The PDK used here is ASAP7 with modified .lib files: the timing, capacitance and power values were changed, while the .lef, .gds and wire RC files are unchanged. All results below are for the modified .lib, and differ from what the original PDK gives.

**config.mk**
```make
export PLATFORM = asap7
export DESIGN_NAME = prbs_ref_lfsr
export DESIGN_NICKNAME = d
export VERILOG_FILES = /design/src/rtl/serdes_pkg.sv /design/src/rtl/prbs_ref_lfsr.sv
export SDC_FILE = /design/constraint.sdc
export NUM_CORES = 1
export LEC_CHECK = 0
export ABC_CLOCK_PERIOD_IN_PS = 240
export BUFFER_PORTS_ARGS = -buffer_cell BUFx2_ASAP7_75t_R
export CAP_MARGIN = 20
export CORE_UTILIZATION = 30
export CORNER = TC
export CTS_BUF_LIST = BUFx16f_ASAP7_75t_R
export CTS_CLUSTER_DIAMETER = 8
export DETAILED_ROUTE_END_ITERATION = 12
export GPL_TIMING_DRIVEN = 0
export SETUP_SLACK_MARGIN = 5.0
export SYNTH_ARGS = -nofsm -noshare
export SYNTH_HDL_FRONTEND = slang
export SYNTH_SLANG_ARGS = --single-unit
export TC_NLDM_LIB_FILES = /design/modified/asap7sc7p5t_AO_RVT_TT_nldm_211120.lib /design/modified/asap7sc7p5t_INVBUF_RVT_TT_nldm_220122.lib /design/modified/asap7sc7p5t_OA_RVT_TT_nldm_211120.lib /design/modified/asap7sc7p5t_SIMPLE_RVT_TT_nldm_211120.lib /design/modified/asap7sc7p5t_SEQ_RVT_TT_nldm_220123.lib
export TNS_END_PERCENT = 20
```
**constraint.sdc**
```tcl
# times in ps, capacitances in fF
create_clock -name clk -period 240 [get_ports clk]
set_input_delay 48 -clock clk [delete_from_list [all_inputs] [get_ports clk]]
set_output_delay 48 -clock clk [all_outputs]
set_load 3 [all_outputs]
```
**src/rtl/serdes_pkg.sv**
```systemverilog
// serdes_pkg: BER checker state type, PRBS tap lookup and default parameters
package serdes_pkg;
  typedef enum logic [2:0] {IDLE, SEED, VERIFY, LOCKED, DONE} ber_state_e;
  localparam int DEF_PRBS_ORDER = 7;
  localparam int DEF_CNT_W = 32;
  localparam int DEF_LOCK_CNT = 16;
  localparam int DEF_LOSS_WIN = 64;
  localparam int DEF_LOSS_THRESH = 8;
  // {hi, lo} 1-based feedback taps for a supported order; 0 flags an unsupported order
  function automatic logic [15:0] prbs_taps(input int order);
    return order == 7 ? {8'd7, 8'd6} : order == 15 ? {8'd15, 8'd14} : order == 31 ? {8'd31, 8'd28} : 16'd0;
  endfunction
endpackage

```
**src/rtl/prbs_ref_lfsr.sv**
```systemverilog
// prbs_ref_lfsr: reference PRBS LFSR, either loaded from received bits or free-running on its own prediction
module prbs_ref_lfsr import serdes_pkg::*; #(
  parameter int ORDER = DEF_PRBS_ORDER
) (
  input  logic clk,
  input  logic reset,
  input  logic adv_i,
  input  logic load_i,
  input  logic din_i,
  output logic pred_o
);
  localparam logic [15:0] TAPS = prbs_taps(ORDER);
  localparam int T_HI = int'(TAPS[15:8]);
  localparam int T_LO = int'(TAPS[7:0]);
  if (TAPS == 16'd0) begin : g_bad_order
    $error("prbs_ref_lfsr: unsupported PRBS order %0d", ORDER);
  end
  logic [ORDER-1:0] lfsr_q, lfsr_d;
  assign pred_o = lfsr_q[T_HI-1] ^ lfsr_q[T_LO-1];
  // shift in either the received bit (self-sync) or the predicted bit (free-run)
  always_comb lfsr_d = adv_i ? {lfsr_q[ORDER-2:0], load_i ? din_i : pred_o} : lfsr_q;
  // state register, all-ones after reset so the predictor is never stuck at zero
  always_ff @(posedge clk)
    if (reset) lfsr_q <= '1;
    else lfsr_q <= lfsr_d;
endmodule

```
**asap7_excerpts/config.mk**
```make
# Excerpt of asap7/config.mk
# The design's config.mk overrides what is set with ?=.
export DONT_USE_CELLS          = *x1p*_ASAP7* *xp*_ASAP7*
export DONT_USE_CELLS          += SDF* ICG*
export IO_PLACER_H             ?= M4
export IO_PLACER_V             ?= M5
export PLACE_DENSITY ?= 0.60
export MIN_ROUTING_LAYER       ?= M2
export MIN_CLK_ROUTING_LAYER   ?= M4
export MAX_ROUTING_LAYER       ?= M7
```
**asap7_excerpts/tech.lef**
```lef
# Excerpt of asap7/lef/asap7_tech_1x_201209.lef
LAYER M2
  TYPE ROUTING ;
  DIRECTION HORIZONTAL ;
  WIDTH 0.018 ;
  PITCH 0.045 0.036 ;
END M2
LAYER M3
  TYPE ROUTING ;
  DIRECTION VERTICAL ;
  PITCH 0.036 ;
  WIDTH 0.018 ;
END M3
LAYER M4
  TYPE ROUTING ;
  DIRECTION HORIZONTAL ;
  PITCH 0.048 ;
  WIDTH 0.024 ;
END M4
LAYER M5
  TYPE ROUTING ;
  DIRECTION VERTICAL ;
  PITCH 0.048 ;
  WIDTH 0.024 ;
END M5
LAYER M6
  TYPE ROUTING ;
  DIRECTION HORIZONTAL ;
  PITCH 0.064 ;
  WIDTH 0.032 ;
END M6
LAYER M7
  TYPE ROUTING ;
  DIRECTION VERTICAL ;
  PITCH 0.064 ;
  WIDTH 0.032 ;
  TYPE ROUTING ;
  DIRECTION VERTICAL ;
END M7
# Excerpt of asap7/lef/asap7sc7p5t_28_R_1x_220121a.lef
SITE asap7sc7p5t
  CLASS CORE ;
  SIZE 0.054 BY 0.270 ;
END asap7sc7p5t
```
**asap7_excerpts/setRC.tcl**
```tcl
# Excerpt of asap7/setRC.tcl
# Resistance in kohm and capacitance in fF, per um of wire. Final timing uses extracted values instead.
set_layer_rc -layer M2 -resistance 4.62311E-02 -capacitance 1.84542E-01
set_layer_rc -layer M3 -resistance 3.63251E-02 -capacitance 1.53955E-01
set_layer_rc -layer M4 -resistance 2.03083E-02 -capacitance 1.89434E-01
set_layer_rc -layer M5 -resistance 1.93005E-02 -capacitance 1.71593E-01
set_layer_rc -layer M6 -resistance 1.18619E-02 -capacitance 1.76146E-01
set_layer_rc -layer M7 -resistance 1.25311E-02 -capacitance 1.47030E-01
set_wire_rc -signal -resistance 3.23151E-02 -capacitance 1.73323E-01
set_wire_rc -clock -resistance 5.13971E-02 -capacitance 1.44549E-01
```
**asap7_excerpts/modified/cells.lib**
```liberty
/* Modified .lib (not the original ASAP7 values) */
/* Excerpt of the modified library that the flow read. Cells: for some kinds of gate, the type with
   the most total area after synthesis (run 1). It also covers part of the worst setup path after
   synthesis (run 1). Delay tables are given for some arcs of that path, cut to the rows and columns
   near its slews and loads. Where several tables fit an arc's edges, the slowest sets its delay;
   tables that set no delay on this path are left out. The other tables are samples, cut to their
   first index points. Units and nominal conditions, the same in each file, are given once.
   Everything else is left out. */
/* /design/modified/asap7sc7p5t_AO_RVT_TT_nldm_211120.lib (modified) */
library (asap7sc7p5t_AO_RVT_TT_nldm_211120) {
  delay_model : table_lookup;
  capacitive_load_unit (1,ff);
  leakage_power_unit : "1pW";
  time_unit : "1ps";
  voltage_unit : "1V";
  input_threshold_pct_fall : 50;
  input_threshold_pct_rise : 50;
  nom_voltage : 0.7;
  output_threshold_pct_fall : 50;
  output_threshold_pct_rise : 50;
  slew_lower_threshold_pct_fall : 10;
  slew_lower_threshold_pct_rise : 10;
  slew_upper_threshold_pct_fall : 90;
  slew_upper_threshold_pct_rise : 90;
  lu_table_template (delay_template_7x7_x1) {
    variable_1 : input_net_transition;
    variable_2 : total_output_net_capacitance;
  }
  power_lut_template (power_template_7x7_x1) {
    variable_1 : input_transition_time;
    variable_2 : total_output_net_capacitance;
  }
  cell (AO21x1_ASAP7_75t_R) {
    area : 0.08748;
    leakage_power () {
      value : 84.9331;
    }
    pin (Y) {
      direction : output;
      function : "(A1 * A2) + (B)";
      internal_power () {
        related_pin : "B";
        when : "(!A1 * !A2)";
        rise_power (power_template_7x7_x1) {
          index_1 ("5, 10, 20");
          index_2 ("0.72, 1.44, 2.88");
          values ( \
            "0.0677182, 0.0704344, 0.0726582", \
            "0.064931, 0.0674938, 0.0697993", \
            "0.0622001, 0.06436, 0.0672693" \
          );
        }
      }
    }
    pin (A1) {
      direction : input;
      capacitance : 0.489302;
    }
    pin (A2) {
      direction : input;
      capacitance : 0.501618;
    }
    pin (B) {
      direction : input;
      capacitance : 0.502249;
    }
  }
  cell (AO221x1_ASAP7_75t_R) {
    area : 0.1458;
    pin (Y) {
      direction : output;
      function : "(A1 * A2) + (B1 * B2) + (C)";
      timing () {
        related_pin : "B1";
        timing_sense : positive_unate;
        timing_type : combinational;
        when : "(A1 * !A2 * B2 * !C)";
        cell_rise (delay_template_7x7_x1) {
          index_1 ("5, 10, 20, 40");
          index_2 ("0.72, 1.44, 2.88");
          values ( \
            "36.879, 42.8826, 53.2211", \
            "39.1662, 45.1584, 55.4934", \
            "44.2658, 50.2349, 60.5714", \
            "53.2635, 59.3486, 69.7374" \
          );
        }
      }
    }
    pin (A1) {
      direction : input;
      capacitance : 0.415281;
    }
    pin (A2) {
      direction : input;
      capacitance : 0.385093;
    }
    pin (B1) {
      direction : input;
      capacitance : 0.455696;
    }
    pin (B2) {
      direction : input;
      capacitance : 0.42676;
    }
    pin (C) {
      direction : input;
      capacitance : 0.423859;
    }
  }
}
/* /design/modified/asap7sc7p5t_INVBUF_RVT_TT_nldm_220122.lib (modified) */
library (asap7sc7p5t_INVBUF_RVT_TT_nldm_211120) {
  lu_table_template (delay_template_7x7_x1) {
    variable_1 : input_net_transition;
    variable_2 : total_output_net_capacitance;
  }
  cell (BUFx3_ASAP7_75t_R) {
    area : 0.08748;
    pin (Y) {
      direction : output;
      function : "A";
      timing () {
        related_pin : "A";
        timing_sense : positive_unate;
        timing_type : combinational;
        cell_rise (delay_template_7x7_x1) {
          index_1 ("20, 40");
          index_2 ("1.44, 2.88");
          values ( \
            "25.4991, 28.4633", \
            "32.0339, 35.0862" \
          );
        }
      }
    }
    pin (A) {
      direction : input;
      capacitance : 0.59811;
    }
  }
  cell (BUFx6f_ASAP7_75t_R) {
    area : 0.1458;
    leakage_power () {
      value : 360.159;
    }
    pin (Y) {
      direction : output;
      function : "A";
    }
    pin (A) {
      direction : input;
      capacitance : 1.14273;
    }
  }
  cell (CKINVDCx16_ASAP7_75t_R) {
    area : 0.4374;
    leakage_power () {
      value : 514.561;
    }
    pin (Y) {
      direction : output;
      function : "!A";
      timing () {
        related_pin : "A";
        timing_sense : negative_unate;
        timing_type : combinational;
        cell_rise (delay_template_7x7_x1) {
          index_1 ("5, 10");
          index_2 ("11.52, 23.04");
          values ( \
            "10.0822, 14.2527", \
            "12.3327, 16.5152" \
          );
        }
      }
    }
    pin (A) {
      direction : input;
      capacitance : 9.0634;
    }
  }
}
/* /design/modified/asap7sc7p5t_OA_RVT_TT_nldm_211120.lib (modified) */
library (asap7sc7p5t_OA_RVT_TT_nldm_211120) {
  lu_table_template (delay_template_7x7_x1) {
    variable_1 : input_net_transition;
    variable_2 : total_output_net_capacitance;
  }
  cell (OA21x2_ASAP7_75t_R) {
    area : 0.10206;
    leakage_power () {
      value : 136.923;
    }
    pin (Y) {
      direction : output;
      function : "(A1 * B) + (A2 * B)";
      timing () {
        related_pin : "A1";
        timing_sense : positive_unate;
        timing_type : combinational;
        cell_rise (delay_template_7x7_x1) {
          index_1 ("5, 10, 20");
          index_2 ("1.44, 2.88");
          values ( \
            "29.0282, 34.1035", \
            "31.1212, 36.1931", \
            "35.6769, 40.6718" \
          );
        }
      }
    }
    pin (A1) {
      direction : input;
      capacitance : 0.515856;
    }
    pin (A2) {
      direction : input;
      capacitance : 0.543949;
    }
    pin (B) {
      direction : input;
      capacitance : 0.532568;
    }
  }
}
/* /design/modified/asap7sc7p5t_SIMPLE_RVT_TT_nldm_211120.lib (modified) */
library (asap7sc7p5t_SIMPLE_RVT_TT_nldm_211120) {
  lu_table_template (delay_template_7x7_x1) {
    variable_1 : input_net_transition;
    variable_2 : total_output_net_capacitance;
  }
  power_lut_template (power_template_7x7_x1) {
    variable_1 : input_transition_time;
    variable_2 : total_output_net_capacitance;
  }
  cell (NAND2x1_ASAP7_75t_R) {
    area : 0.08748;
    leakage_power () {
      value : 41.056;
    }
    pin (Y) {
      direction : output;
      function : "(!A) + (!B)";
      timing () {
        related_pin : "A";
        timing_sense : negative_unate;
        timing_type : combinational;
        cell_rise (delay_template_7x7_x1) {
          index_1 ("5, 10");
          index_2 ("0.72, 1.44");
          values ( \
            "12.6601, 16.2764", \
            "14.7528, 18.4879" \
          );
        }
      }
      internal_power () {
        related_pin : "B";
        rise_power (power_template_7x7_x1) {
          index_1 ("5, 10");
          index_2 ("0.72, 1.44");
          values ( \
            "0.153177, 0.15927", \
            "0.147151, 0.151925" \
          );
        }
      }
    }
    pin (A) {
      direction : input;
      capacitance : 0.81195;
    }
    pin (B) {
      direction : input;
      capacitance : 0.812071;
    }
  }
  cell (OR2x2_ASAP7_75t_R) {
    area : 0.08748;
    leakage_power () {
      value : 108.134;
    }
    pin (Y) {
      direction : output;
      function : "(A) + (B)";
      timing () {
        related_pin : "B";
        timing_sense : positive_unate;
        timing_type : combinational;
        cell_rise (delay_template_7x7_x1) {
          index_1 ("20, 40");
          index_2 ("1.44, 2.88");
          values ( \
            "35.7744, 41.0247", \
            "44.4708, 49.8333" \
          );
        }
      }
    }
    pin (A) {
      direction : input;
      capacitance : 0.415508;
    }
    pin (B) {
      direction : input;
      capacitance : 0.427026;
    }
  }
  cell (XOR2x2_ASAP7_75t_R) {
    area : 0.16038;
    leakage_power () {
      value : 165.114;
    }
    pin (Y) {
      direction : output;
      function : "(A * !B) + (!A * B)";
      timing () {
        related_pin : "B";
        timing_sense : negative_unate;
        timing_type : combinational;
        when : "A";
        cell_rise (delay_template_7x7_x1) {
          index_1 ("20, 40, 80, 160");
          index_2 ("2.88, 5.76, 11.52");
          values ( \
            "65.2013, 75.4208, 94.0461", \
            "74.5304, 84.7433, 103.329", \
            "87.5897, 97.7948, 116.464", \
            "106.384, 116.607, 135.323" \
          );
        }
      }
    }
    pin (A) {
      direction : input;
      capacitance : 0.79192;
    }
    pin (B) {
      direction : input;
      capacitance : 0.835947;
    }
  }
}
/* /design/modified/asap7sc7p5t_SEQ_RVT_TT_nldm_220123.lib (modified) */
library (asap7sc7p5t_SEQ_RVT_TT_nldm_220123) {
  lu_table_template (delay_template_7x7) {
    variable_1 : input_net_transition;
    variable_2 : total_output_net_capacitance;
  }
  power_lut_template (passive_power_template_7x1) {
    variable_1 : input_transition_time;
  }
  cell (DFFHQNx1_ASAP7_75t_R) {
    area : 0.2916;
    leakage_power () {
      value : 158.519;
    }
    pin (QN) {
      direction : output;
      function : "IQN";
      timing () {
        related_pin : "CLK";
        timing_sense : non_unate;
        timing_type : rising_edge;
        cell_fall (delay_template_7x7) {
          index_1 ("5, 10, 20");
          index_2 ("1.44, 2.88, 5.76");
          values ( \
            "82.5254, 96.0802, 116.335", \
            "85.3574, 98.9135, 119.169", \
            "90.6922, 104.246, 124.506" \
          );
        }
      }
    }
    pin (CLK) {
      direction : input;
      capacitance : 0.398778;
      internal_power () {
        when : "(!D * !QN)";
        fall_power (passive_power_template_7x1) {
          index_1 ("5, 10, 20");
          values ( \
            "0.413163, 0.410692, 0.406444" \
          );
        }
      }
    }
    pin (D) {
      direction : input;
      capacitance : 0.46941;
    }
    ff (IQN,IQNN) {
      clocked_on : "CLK";
      next_state : "!D";
    }
  }
}
```
The following results are with the modified .lib, not the original.
Cells and area after synthesis (run 1), for the excerpt's cell types --
Cells by type:
- DFFHQNx1 | count 7, total area 2.041 um^2
- NAND2x1 | count 12, total area 1.050 um^2
- AO21x1 | count 6, total area 0.525 um^2
- CKINVDCx16 | count 1, total area 0.437 um^2
- XOR2x2 | count 1, total area 0.160 um^2
- AO221x1 | count 1, total area 0.146 um^2
- BUFx6f | count 1, total area 0.146 um^2
- OA21x2 | count 1, total area 0.102 um^2
- BUFx3 | count 1, total area 0.087 um^2
- OR2x2 | count 1, total area 0.087 um^2
- other types (1) | count 2, total area 0.087 um^2
- all cells | count 34, total area 4.870 um^2

Worst setup path after synthesis (run 1), arc by arc --
Ideal clock, no wire load.
Launch: path type flip-flop to flip-flop, clock arrival at the launching flip-flop 0.0 ps
Arcs:
- DFFHQNx1 | timing arc CLK -> QN, edge in and out rise -> fall, input transition 0.0 ps, output load 2.45 fF, cell delay 89.2 ps, output arrival 89.2 ps
- XOR2x2 | timing arc B -> Y, edge in and out fall -> rise, input transition 52.2 ps, output load 3.43 fF, cell delay 80.4 ps, output arrival 169.7 ps
- OR2x2 | timing arc B -> Y, edge in and out rise -> rise, input transition 34.1 ps, output load 0.46 fF, cell delay 38.3 ps, output arrival 207.9 ps
- AO221x1 | timing arc B1 -> Y, edge in and out rise -> rise, input transition 12.0 ps, output load 0.60 fF, cell delay 39.2 ps, output arrival 247.1 ps
- BUFx3 | timing arc A -> Y, edge in and out rise -> rise, input transition 20.2 ps, output load 0.47 fF, cell delay 23.6 ps, output arrival 270.7 ps
End of the path: arrival time 270.7 ps, data required time 213.2 ps, setup slack -57.5 ps

The following results are with the modified .lib, not the original.
==> results by group, run 1 <==
Status
  • Outcome: complete, but fails checks
  • Failing checks: setup timing

Floorplanning
  • Starting density of the core: 32.2%
  • Die X: 6.03 um
  • # rows: 14
  • Die area: around 36 um2
  • DIE HEIGHT: 6.03 um
  • I/O pin count: 6
  • Core box area: ~15 um2

Clocking
  • Worst-Skew Late Latency: 43 ps
  • Clock tree buffer depth: 2
  • CTS Sinks: 7
  • Hold_buf cts: 0
  • Clock slew at the register clock pins of the worst setup and hold paths: roughly 9 ps
  • Root Buffer: BUFx16f
  • CTS tree: built
  • CTS H-Tree Depth: 1
  • Num CTS Buffers: 3

Final layout
  • Ant. Diodes: 0
  • Share of cells above drive strength 1: ~37%
  • Nets: 52
  • Most flops, register: lfsr_q
  • Top Registers: lfsr_q (7)
  • Largest register FFs: 7
  • Syn-to-layout area delta: 52.1%

Synth
  • Mapped cell area: 4.87 um2
  • Count of cell types in the netlist: 11
  • Sequential area share after synthesis: 41.9%
  • Ranking of synthesized cells by area: DFFHQNx1 (42%), NAND2x1 (22%), AO21x1 (11%)
  • Cell taking the most area after synthesis: DFFHQNx1
  • Syn Nets: 39
  • Register bit total from synthesis: 7
  • Top-area cell type share of the netlist area: 41.9%
  • Ys Warns: 1
  • Syn Area/Cell: 0.143 um2
  • Syn Inst Count: 34

Power and ir drop
  • Pwr dens: 13000 nW/um2
  • Pleak: about 5.4 nW
  • Peak supply drop: roughly 3 mV
  • Gate power share: 6.0%
  • Flop pwr share: a little over a quarter
  • Sw Pwr: between 0.02 and 0.025 mW
  • Total power: 0.0963 mW
  • Internal: between 0.07 and 0.08 mW
  • Clock share of power: 66.6%
  • Sw frac: between 20% and 30%

Drt
  • Vias post-DR: 334
  • Routed vias/inst: 4.51
  • WL per Instance: 1.05 um
  • TritonRoute pass-1 iters: 2
  • Final ANT Viol Nets: 0
  • Drt drc: 0
  • Drt total wl: 78 um
  • First-iteration detailed-routing DRC count: 7

Placement
  • Final RePlAce weighted congestion: between 0.4 and 0.5
  • DP Wirelength: 50.5 um
  • # port buffers: 4
  • Pre-CTS setup slack: -42.9 ps

Timing
  • Worst Clk Skew: around 0.81 ps
  • Worst-margin pin slew: about 48 ps
  • Max_slew headroom: 85.0%
  • Final min period: 274 ps
  • Final Hold Vio Count: 0
  • Hold WS: 47.4 ps
  • Final setup violation count: 2
  • Max frequency: 3650 MHz
  • Final Cycle Share: 114%
  • Final Max Tran Viols: 0
  • RSZ-0062 raised after global routing: true
  • PnR worst setup slack: -33.7 ps

Critical path
  • Crit Path Category: reg -> reg
  • Worst r2r src: lfsr_q[6]
  • CP startpoint: lfsr_q[6]
  • CP endpoint kind: flip-flop
  • Crit start category: flip-flop
  • CP arrival: 299 ps
  • Worst-path maximum fanout: 2
  • Worst Path Required: 265 ps

GRT
  • First-pass GRT wire length: 131 um
  • Largest net degree at the start of global routing: 9
  • Vias in the first global route: 330
  • Gr ovfl total: 0
  • GRT Total Usage: under 10%

Job
  • Maxcap violations: 0

Min path
  • Hold_sp: reset
  • Hold Path Class: in -> reg
## repair_timing
action                                  4_1_cts  5_1_grt
endpoints found under the hold margin         0        0
endpoints found under the setup margin        2        2
pin swaps                                     1        1
resized for setup                             2        0
cloned                                        0        0
setup buffers                                 2        2
## path summary, 6_finish.rpt
| check | end | depth (start not counted) | slack [ps] |
|---|---|---|---|
| setup / recovery | lfsr_q[0] | 4 | -34 |
| hold / removal | lfsr_q[5] | 2 | 47 |
| setup reg to reg | lfsr_q[0] | 4 | -34 |
| hold reg to reg | lfsr_q[4] | 2 | 107 |
## critical path: stages (launching register included)
cell,delay (ps)
DFFHQNx1,86
XOR2x2,70
OR2x2,34
AO221x1,41
BUFx3,25
## placed cells by master (no fill, tap or decap), drive strengths merged
cell type and n:
AO21 6, AO221 1, BUF 13, CKINVDC 1
DFFHQN 7, INV 3, NAND2 12, OA21 1
OR2 1, XOR2 1
## synth_stat cells
library cell / n
OA21x2: 1
DFFHQNx1: 7
OR2x2: 1
NAND2x1: 12
BUFx3: 1
AO21x1: 6
BUFx6f: 1
INVx1: 2
CKINVDCx16: 1
AO221x1: 1
XOR2x2: 1
## area by class of cell
cell class                      count  area [um2]
Sequential cell                     7        2.04
Clock buffer                        3       0.962
Fill cell                          82        7.70
Timing Repair Buffer                8       0.714
Inverter                            3       0.525
Buffer                              2       0.233
Tap cell                           28       0.816
Clock inverter                      1      0.0437
Multi-Input combinational cell     22        2.07
## kinds of logic after synthesis
group	Yosys count	synth area share, %
compound gates	8	15.9
xor+xnor	1	3.29
buf+inv	5	15.6
flops	7	41.9
simple gates	13	23.4
## through the flow
step	utilization [%]	setup TNS (ps)	area, um2	std cells
2_1_floorplan	-	-54.3	4.87	34
3_3_place_gp	39.6	-40.0	5.98	66
3_5_place_dp	39.6	-44.0	5.98	66
4_1_cts	47.9	-64.1	7.23	72
5_1_grt	49.0	-75.4	7.41	74
6_report	49.0	-66.7	7.41	74
## power by group through the flow
stage,sequential (mW),combinational (mW),clock [mW]
final,0.0264,0.00575,0.0641
after global placement,0.0269,0.00550,0
after CTS,0.0264,0.00570,0.0646
after detailed placement,0.0269,0.00560,0
after global routing,0.0264,0.00606,0.0672
after floorplan,0.0268,0.00430,0
## per-layer routing
metal  up-vias  wire length (um)  GRT usage [%]
M5           0                 8           3.80
M3          15                37           5.12
M6           0                 0              0
M1         130                 -              -
M2         179                28           5.94
M7           -                 0              0
M4          10                 3           1.79
Note: power is estimated with default switching activity, not from simulation.
==> run 2: changes to the inputs <==
- CORE_MARGIN: default -> 1.5
- RECOVER_POWER: default -> 25
The following results are with the modified .lib, not the original.
==> results by group, run 2 (synthesis results as in run 1) <==
Status
  • Outcome: complete, but fails checks
  • Failing checks: setup timing

Critical path
  • FF-to-FF path depth: 4
  • Crit Path Category: reg -> reg
  • CP startpoint: lfsr_q[5]
  • CP arrival: 302 ps
  • Crit start category: flip-flop
  • CP endpoint kind: flip-flop
  • Worst-path maximum fanout: 2
  • Worst Path Required: 265 ps
  • R2R setup slack: -37 ps
  • Worst r2r src: lfsr_q[5]

Drt
  • Drt drc: 0
  • Routed vias/inst: 4.41
  • Vias post-DR: between 300 and 400
  • TritonRoute pass-1 iters: 1
  • First-iteration detailed-routing DRC count: 0
  • Drt total wl: 84 um
  • Final ANT Viol Nets: 0
  • WL per Instance: 1.14 um

Clocking
  • Num CTS Buffers: 3
  • CTS tree: built
  • Root Buffer: BUFx16f
  • CTS H-Tree Depth: 1
  • CTS Sinks: 7
  • Clock slew at the register clock pins of the worst setup and hold paths: 9 ps
  • Worst-Skew Late Latency: 43 ps
  • Clock tree buffer depth: 2
  • Hold_buf cts: 0

Placement
  • Dpl cell area: 5.98 um2
  • Pre-CTS setup slack: -43.8 ps
  • DP Wirelength: 55 um
  • Final RePlAce weighted congestion: 0.461
  • # port buffers: 4

Job
  • Maxcap violations: 0

Final layout
  • Most flops, register: lfsr_q
  • Final core utilization: between 40% and 50%
  • Highest-count cells in the layout ignoring fill and taps: NAND2x1 (12), DFFHQNx1 (7), AO21x1 (6)
  • Largest register FFs: 7
  • Top Registers: lfsr_q (7)
  • Final Instance Area: between 7 and 8 um2
  • Nets: 52
  • Commonest non-fill, non-tap cell in the layout: NAND2x1
  • Ant. Diodes: 0
  • Syn-to-layout area delta: 52.1%
  • Share of cells above drive strength 1: 37.0%

GRT
  • First-pass GRT wire length: about 140 um
  • GRT Total Usage: 2.36%
  • Largest net degree at the start of global routing: 9
  • Gr ovfl total: 0
  • Vias in the first global route: 327

Timing
  • Worst-margin pin slew: 48.0 ps
  • Final Hold Vio Count: 0
  • RSZ-0062 raised after global routing: true
  • Final min period: 277 ps
  • PnR worst setup slack: -37.1 ps
  • Final setup violation count: 2
  • Hold WS: 48.5 ps
  • Max frequency: 3610 MHz
  • Final Cycle Share: 115%
  • Worst Clk Skew: 0.918 ps
  • Final setup TNS: -69.6 ps
  • Final Max Tran Viols: 0
  • Max_slew headroom: 85.0%

Floorplanning
  • Die area: 49.4 um2
  • Die X: 7.03 um
  • I/O pin count: 6
  • DIE HEIGHT: 7.03 um
  • # rows: 14
  • Core box area: 15.1 um2
  • Starting density of the core: between 30% and 40%

Power and ir drop
  • Sw frac: 24.3%
  • Pleak: 5.43 nW
  • Clock share of power: 66.6%
  • Gate power share: 6.0%
  • Pwr dens: 13000 nW/um2
  • Peak supply drop: slightly below 3 mV
  • Flop pwr share: around 27%
  • Sw Pwr: 0.0234 mW
  • Internal: 0.0729 mW

Min path
  • Worst hold path depth: 2
  • Hold Path Class: in -> reg
  • Hold_sp: reset
==> run 2: per-stage QoR <==
stage                     power [mW]  cells
after floorplan               0.0311     34
after global placement        0.0324     66
after detailed placement      0.0325     66
after CTS                     0.0967     72
after global routing          0.0989     74
final                         0.0963     74
==> run 2: final timing paths <==
path,end
hold reg to reg,lfsr_q[4]
setup reg to reg,lfsr_q[0]
setup / recovery,lfsr_q[0]
hold / removal,lfsr_q[5]
==> run 2: area by class of cell <==
type	instances	area, um2
well taps	28	0.816
multi-input cells	22	2.07
flip-flops and latches	7	2.04
repair buffers	8	0.714
fillers	71	7.70
clock inverters	1	0.0437
clock buffers	3	0.962
plain buffers	2	0.233
inverters	3	0.525
==> run 2: repair_timing <==
item | CTS | global route
endpoints found under the setup margin | 2 | 2
setup buffers | 2 | 2
gates resized for setup | 2 | 0
pin swaps | 1 | 1
==> run 2: metal layers <==
metal	vias up	routed length, um	GRT usage (%)	part of all wire, %
M1	130	-	-	-
M2	167	27	3.73	32
M3	17	45	4.54	54
M4	12	5	2.10	6.0
M5	0	6	1.37	7.1
M6	0	0	0	0
M7	-	0	0	0
==> run 2: power groups by stage <==
stage                     Sequential [mW]  Combinational, mW  Clock, mW
final                              0.0264            0.00580     0.0641
after global routing               0.0264            0.00608     0.0664
after CTS                          0.0264            0.00566     0.0646
after detailed placement           0.0269            0.00561          0
after global placement             0.0269            0.00550          0
after floorplan                    0.0268            0.00430          0
==> run 2: worst max-delay path, stage by stage, from the launching register on <==
cell	delay, ps
DFFHQNx1	87
XOR2x2	68
OR2x2	34
AO221x1	43
BUFx3	26
==> run 3: changes to the inputs <==
- ABC_AREA: default -> 1
- GPL_TIMING_DRIVEN: 0 -> default
The following results are with the modified .lib, not the original.
==> results by group, run 3 <==
Clocking
  • Hold_buf cts: 0
  • CTS Sinks: 7
  • Clock slew at the register clock pins of the worst setup and hold paths: 9 ps
  • Root Buffer: BUFx16f
  • Post-CTS setup buffer count: 0
  • CTS H-Tree Depth: 1
  • CTS tree: built
  • Worst-Skew Late Latency: 43 ps
  • Clock tree buffer depth: 2
  • Num CTS Buffers: 3
  • Cts repair resizes: 1

Critical path
  • Crit Path Category: reg -> out
  • CP arrival: 231 ps
  • Largest delay share family, worst path: flip-flops
  • Critical-path top delay cell: DFFHQNx1
  • Worst Path Required: 192 ps
  • WP buf/inv: 2
  • CP endpoint kind: primary output
  • CP dominant cell by count: NAND2x1
  • Crit start category: flip-flop
  • Critical-path cell list: INVx1 -> NAND2x1 -> NAND2x1 -> BUFx3
  • Worst-path maximum fanout: 3
  • Worst path max stage delay: 92 ps

Floorplanning
  • Starting density of the core: 32.7%
  • DIE HEIGHT: between 7 and 8 um
  • # rows: 14
  • Die area: 49.8 um2
  • I/O pin count: 6
  • Die X: 7.06 um
  • Core box area: around 15 um2

Final layout
  • Syn-to-layout area delta: 38.0%
  • Ant. Diodes: 0
  • Highest-count cells in the layout ignoring fill and taps: INVx1 (10), OAI21x1 (9), DFFHQNx1 (7)
  • Commonest non-fill, non-tap cell in the layout: INVx1
  • Top Registers: lfsr_q (7)
  • Final Instance Area: 6.82 um2
  • Share of cells above drive strength 1: between 20% and 30%
  • Most flops, register: lfsr_q
  • Nets: 52
  • Final core utilization: 45.2%
  • Final cell count without fillers: 74
  • Largest register FFs: 7

Synth
  • Post-synth ARST share: 0%
  • Count of cell types in the netlist: 10
  • Top post-synthesis cells by count: INVx1 (9), OAI21x1 (9), DFFHQNx1 (7), AO21x1 (4), NAND2x1 (3)
  • Cell taking the most area after synthesis: DFFHQNx1
  • Ys Warns: 1
  • Top-area cell type share of the netlist area: 41.3%
  • Post-synth top flop: DFFHQNx1
  • Syn Inst Count: 38
  • Register bit total from synthesis: 7
  • Ranking of synthesized cells by area: DFFHQNx1 (41%), OAI21x1 (21%), INVx1 (8.0%)
  • Mapped cell area: 4.94 um2
  • Syn Nets: 43
  • Syn Area/Cell: 0.130 um2
  • Sequential area share after synthesis: 41.3%

Power and ir drop
  • Pwr dens: 15000 nW/um2
  • Peak supply drop: 3.32 mV
  • Pleak: about 4.3 nW

GRT
  • First-pass GRT wire length: 112 um
  • Largest net degree at the start of global routing: 15
  • GRT Total Usage: ~1.8%
  • Gr ovfl total: 0
  • Vias in the first global route: 293

Drt
  • Vias post-DR: 304
  • TritonRoute pass-1 iters: 2
  • Final ANT Viol Nets: 0
  • WL per Instance: approximately 0.84 um
  • First-iteration detailed-routing DRC count: 4
  • Drt drc: 0
  • Routed vias/inst: 4.11
  • Drt total wl: 62 um

Timing
  • Max_slew headroom: about three quarters
  • Worst Clk Skew: 0.792 ps
  • Worst-margin pin slew: 79.5 ps
  • PnR worst setup slack: -39.3 ps
  • Max frequency: 3580 MHz
  • Hold WS: 37.9 ps
  • RSZ-0062 raised after global routing: true
  • Final setup violation count: 1
  • Final Max Tran Viols: 0
  • Final setup TNS: -39.3 ps
  • Final min period: between 200 and 300 ps
  • Final Hold Vio Count: 0
  • Final Cycle Share: 116%

Placement
  • # port buffers: 5
  • Dpl cell area: 5.80 um2
  • DP Wirelength: 49.6 um
  • Final RePlAce weighted congestion: approximately 0.48
  • Post-placement cell count: 70

Min path
  • Hold Path Class: in -> reg

Status
  • Outcome: complete, but fails checks
  • Failing checks: setup timing

Job
  • Maxcap violations: 0
==> run 3: cell types whose count changed in the layout (fill, tap and decap cells not counted), sizes merged, moves of 4 or more <==
cell,previous run,this run
BUF,13,9
OAI21,0,9
NAND2,12,3
INV,3,11
==> run 3: routing by layer <==
layer  part of all wire (%)  routed length (um)  up-vias  GRT usage [%]
M1                        -                   -      133              -
M2                       42                  26      151           3.78
M3                       42                  26       12           2.73
M4                      6.5                   4        8           1.50
M5                      6.5                   4        0           1.27
M6                        0                   0        0              0
M7                        0                   0        -              0
==> run 3: final timing paths <==
check	startpoint	end	slack, ps	depth (start not counted)
max	lfsr_q[5]	pred_o	-39	4
min	din_i	lfsr_q[0]	38	3
max reg2reg	lfsr_q[5]	lfsr_q[0]	36	4
min reg2reg	lfsr_q[0]	lfsr_q[0]	110	3
==> run 3: layout make-up <==
type / instances / area [um2]
fill: 90 / 8.28
sequential: 7 / 2.04
multi-input combinational: 19 / 1.95
clock buffer: 3 / 0.962
tap: 28 / 0.816
inverter: 10 / 0.539
timing repair buffer: 6 / 0.467
clock inverter: 1 / 0.0437
==> run 3: worst reg2reg max path: stages, from the launching register on <==
cell      delay [ps]
DFFHQNx1          92
INVx1             30
NAND2x1           19
AND3x1            22
OAI21x1           16
==> run 3: cells by family (layout without fill, tap and decap cells) <==
family,count (synthesis),count (layout),share of synthesized area [%]
flip-flops,7,7,41.3
AO/OA/AOI/OAI,15,15,32.4
AND/OR/NAND/NOR,4,4,7.08
buffers and inverters,12,20,19.2
==> run 3: stage by stage <==
stage	total power, mW	setup WS, ps
floorplan	0.0376	27.6
global placement	0.0389	5.43
detailed placement	0.0390	4.17
CTS	0.103	-41.3
global route	0.105	-48.7
finish	0.102	-39.3
==> run 3: where the power goes <==
group | total [mW] | internal, mW | switching (mW)
Clock | 0.0635 | 0.0450 | 0.0185
Sequential | 0.0286 | 0.0269 | 0.00166
Combinational | 0.00999 | 0.00353 | 0.00645
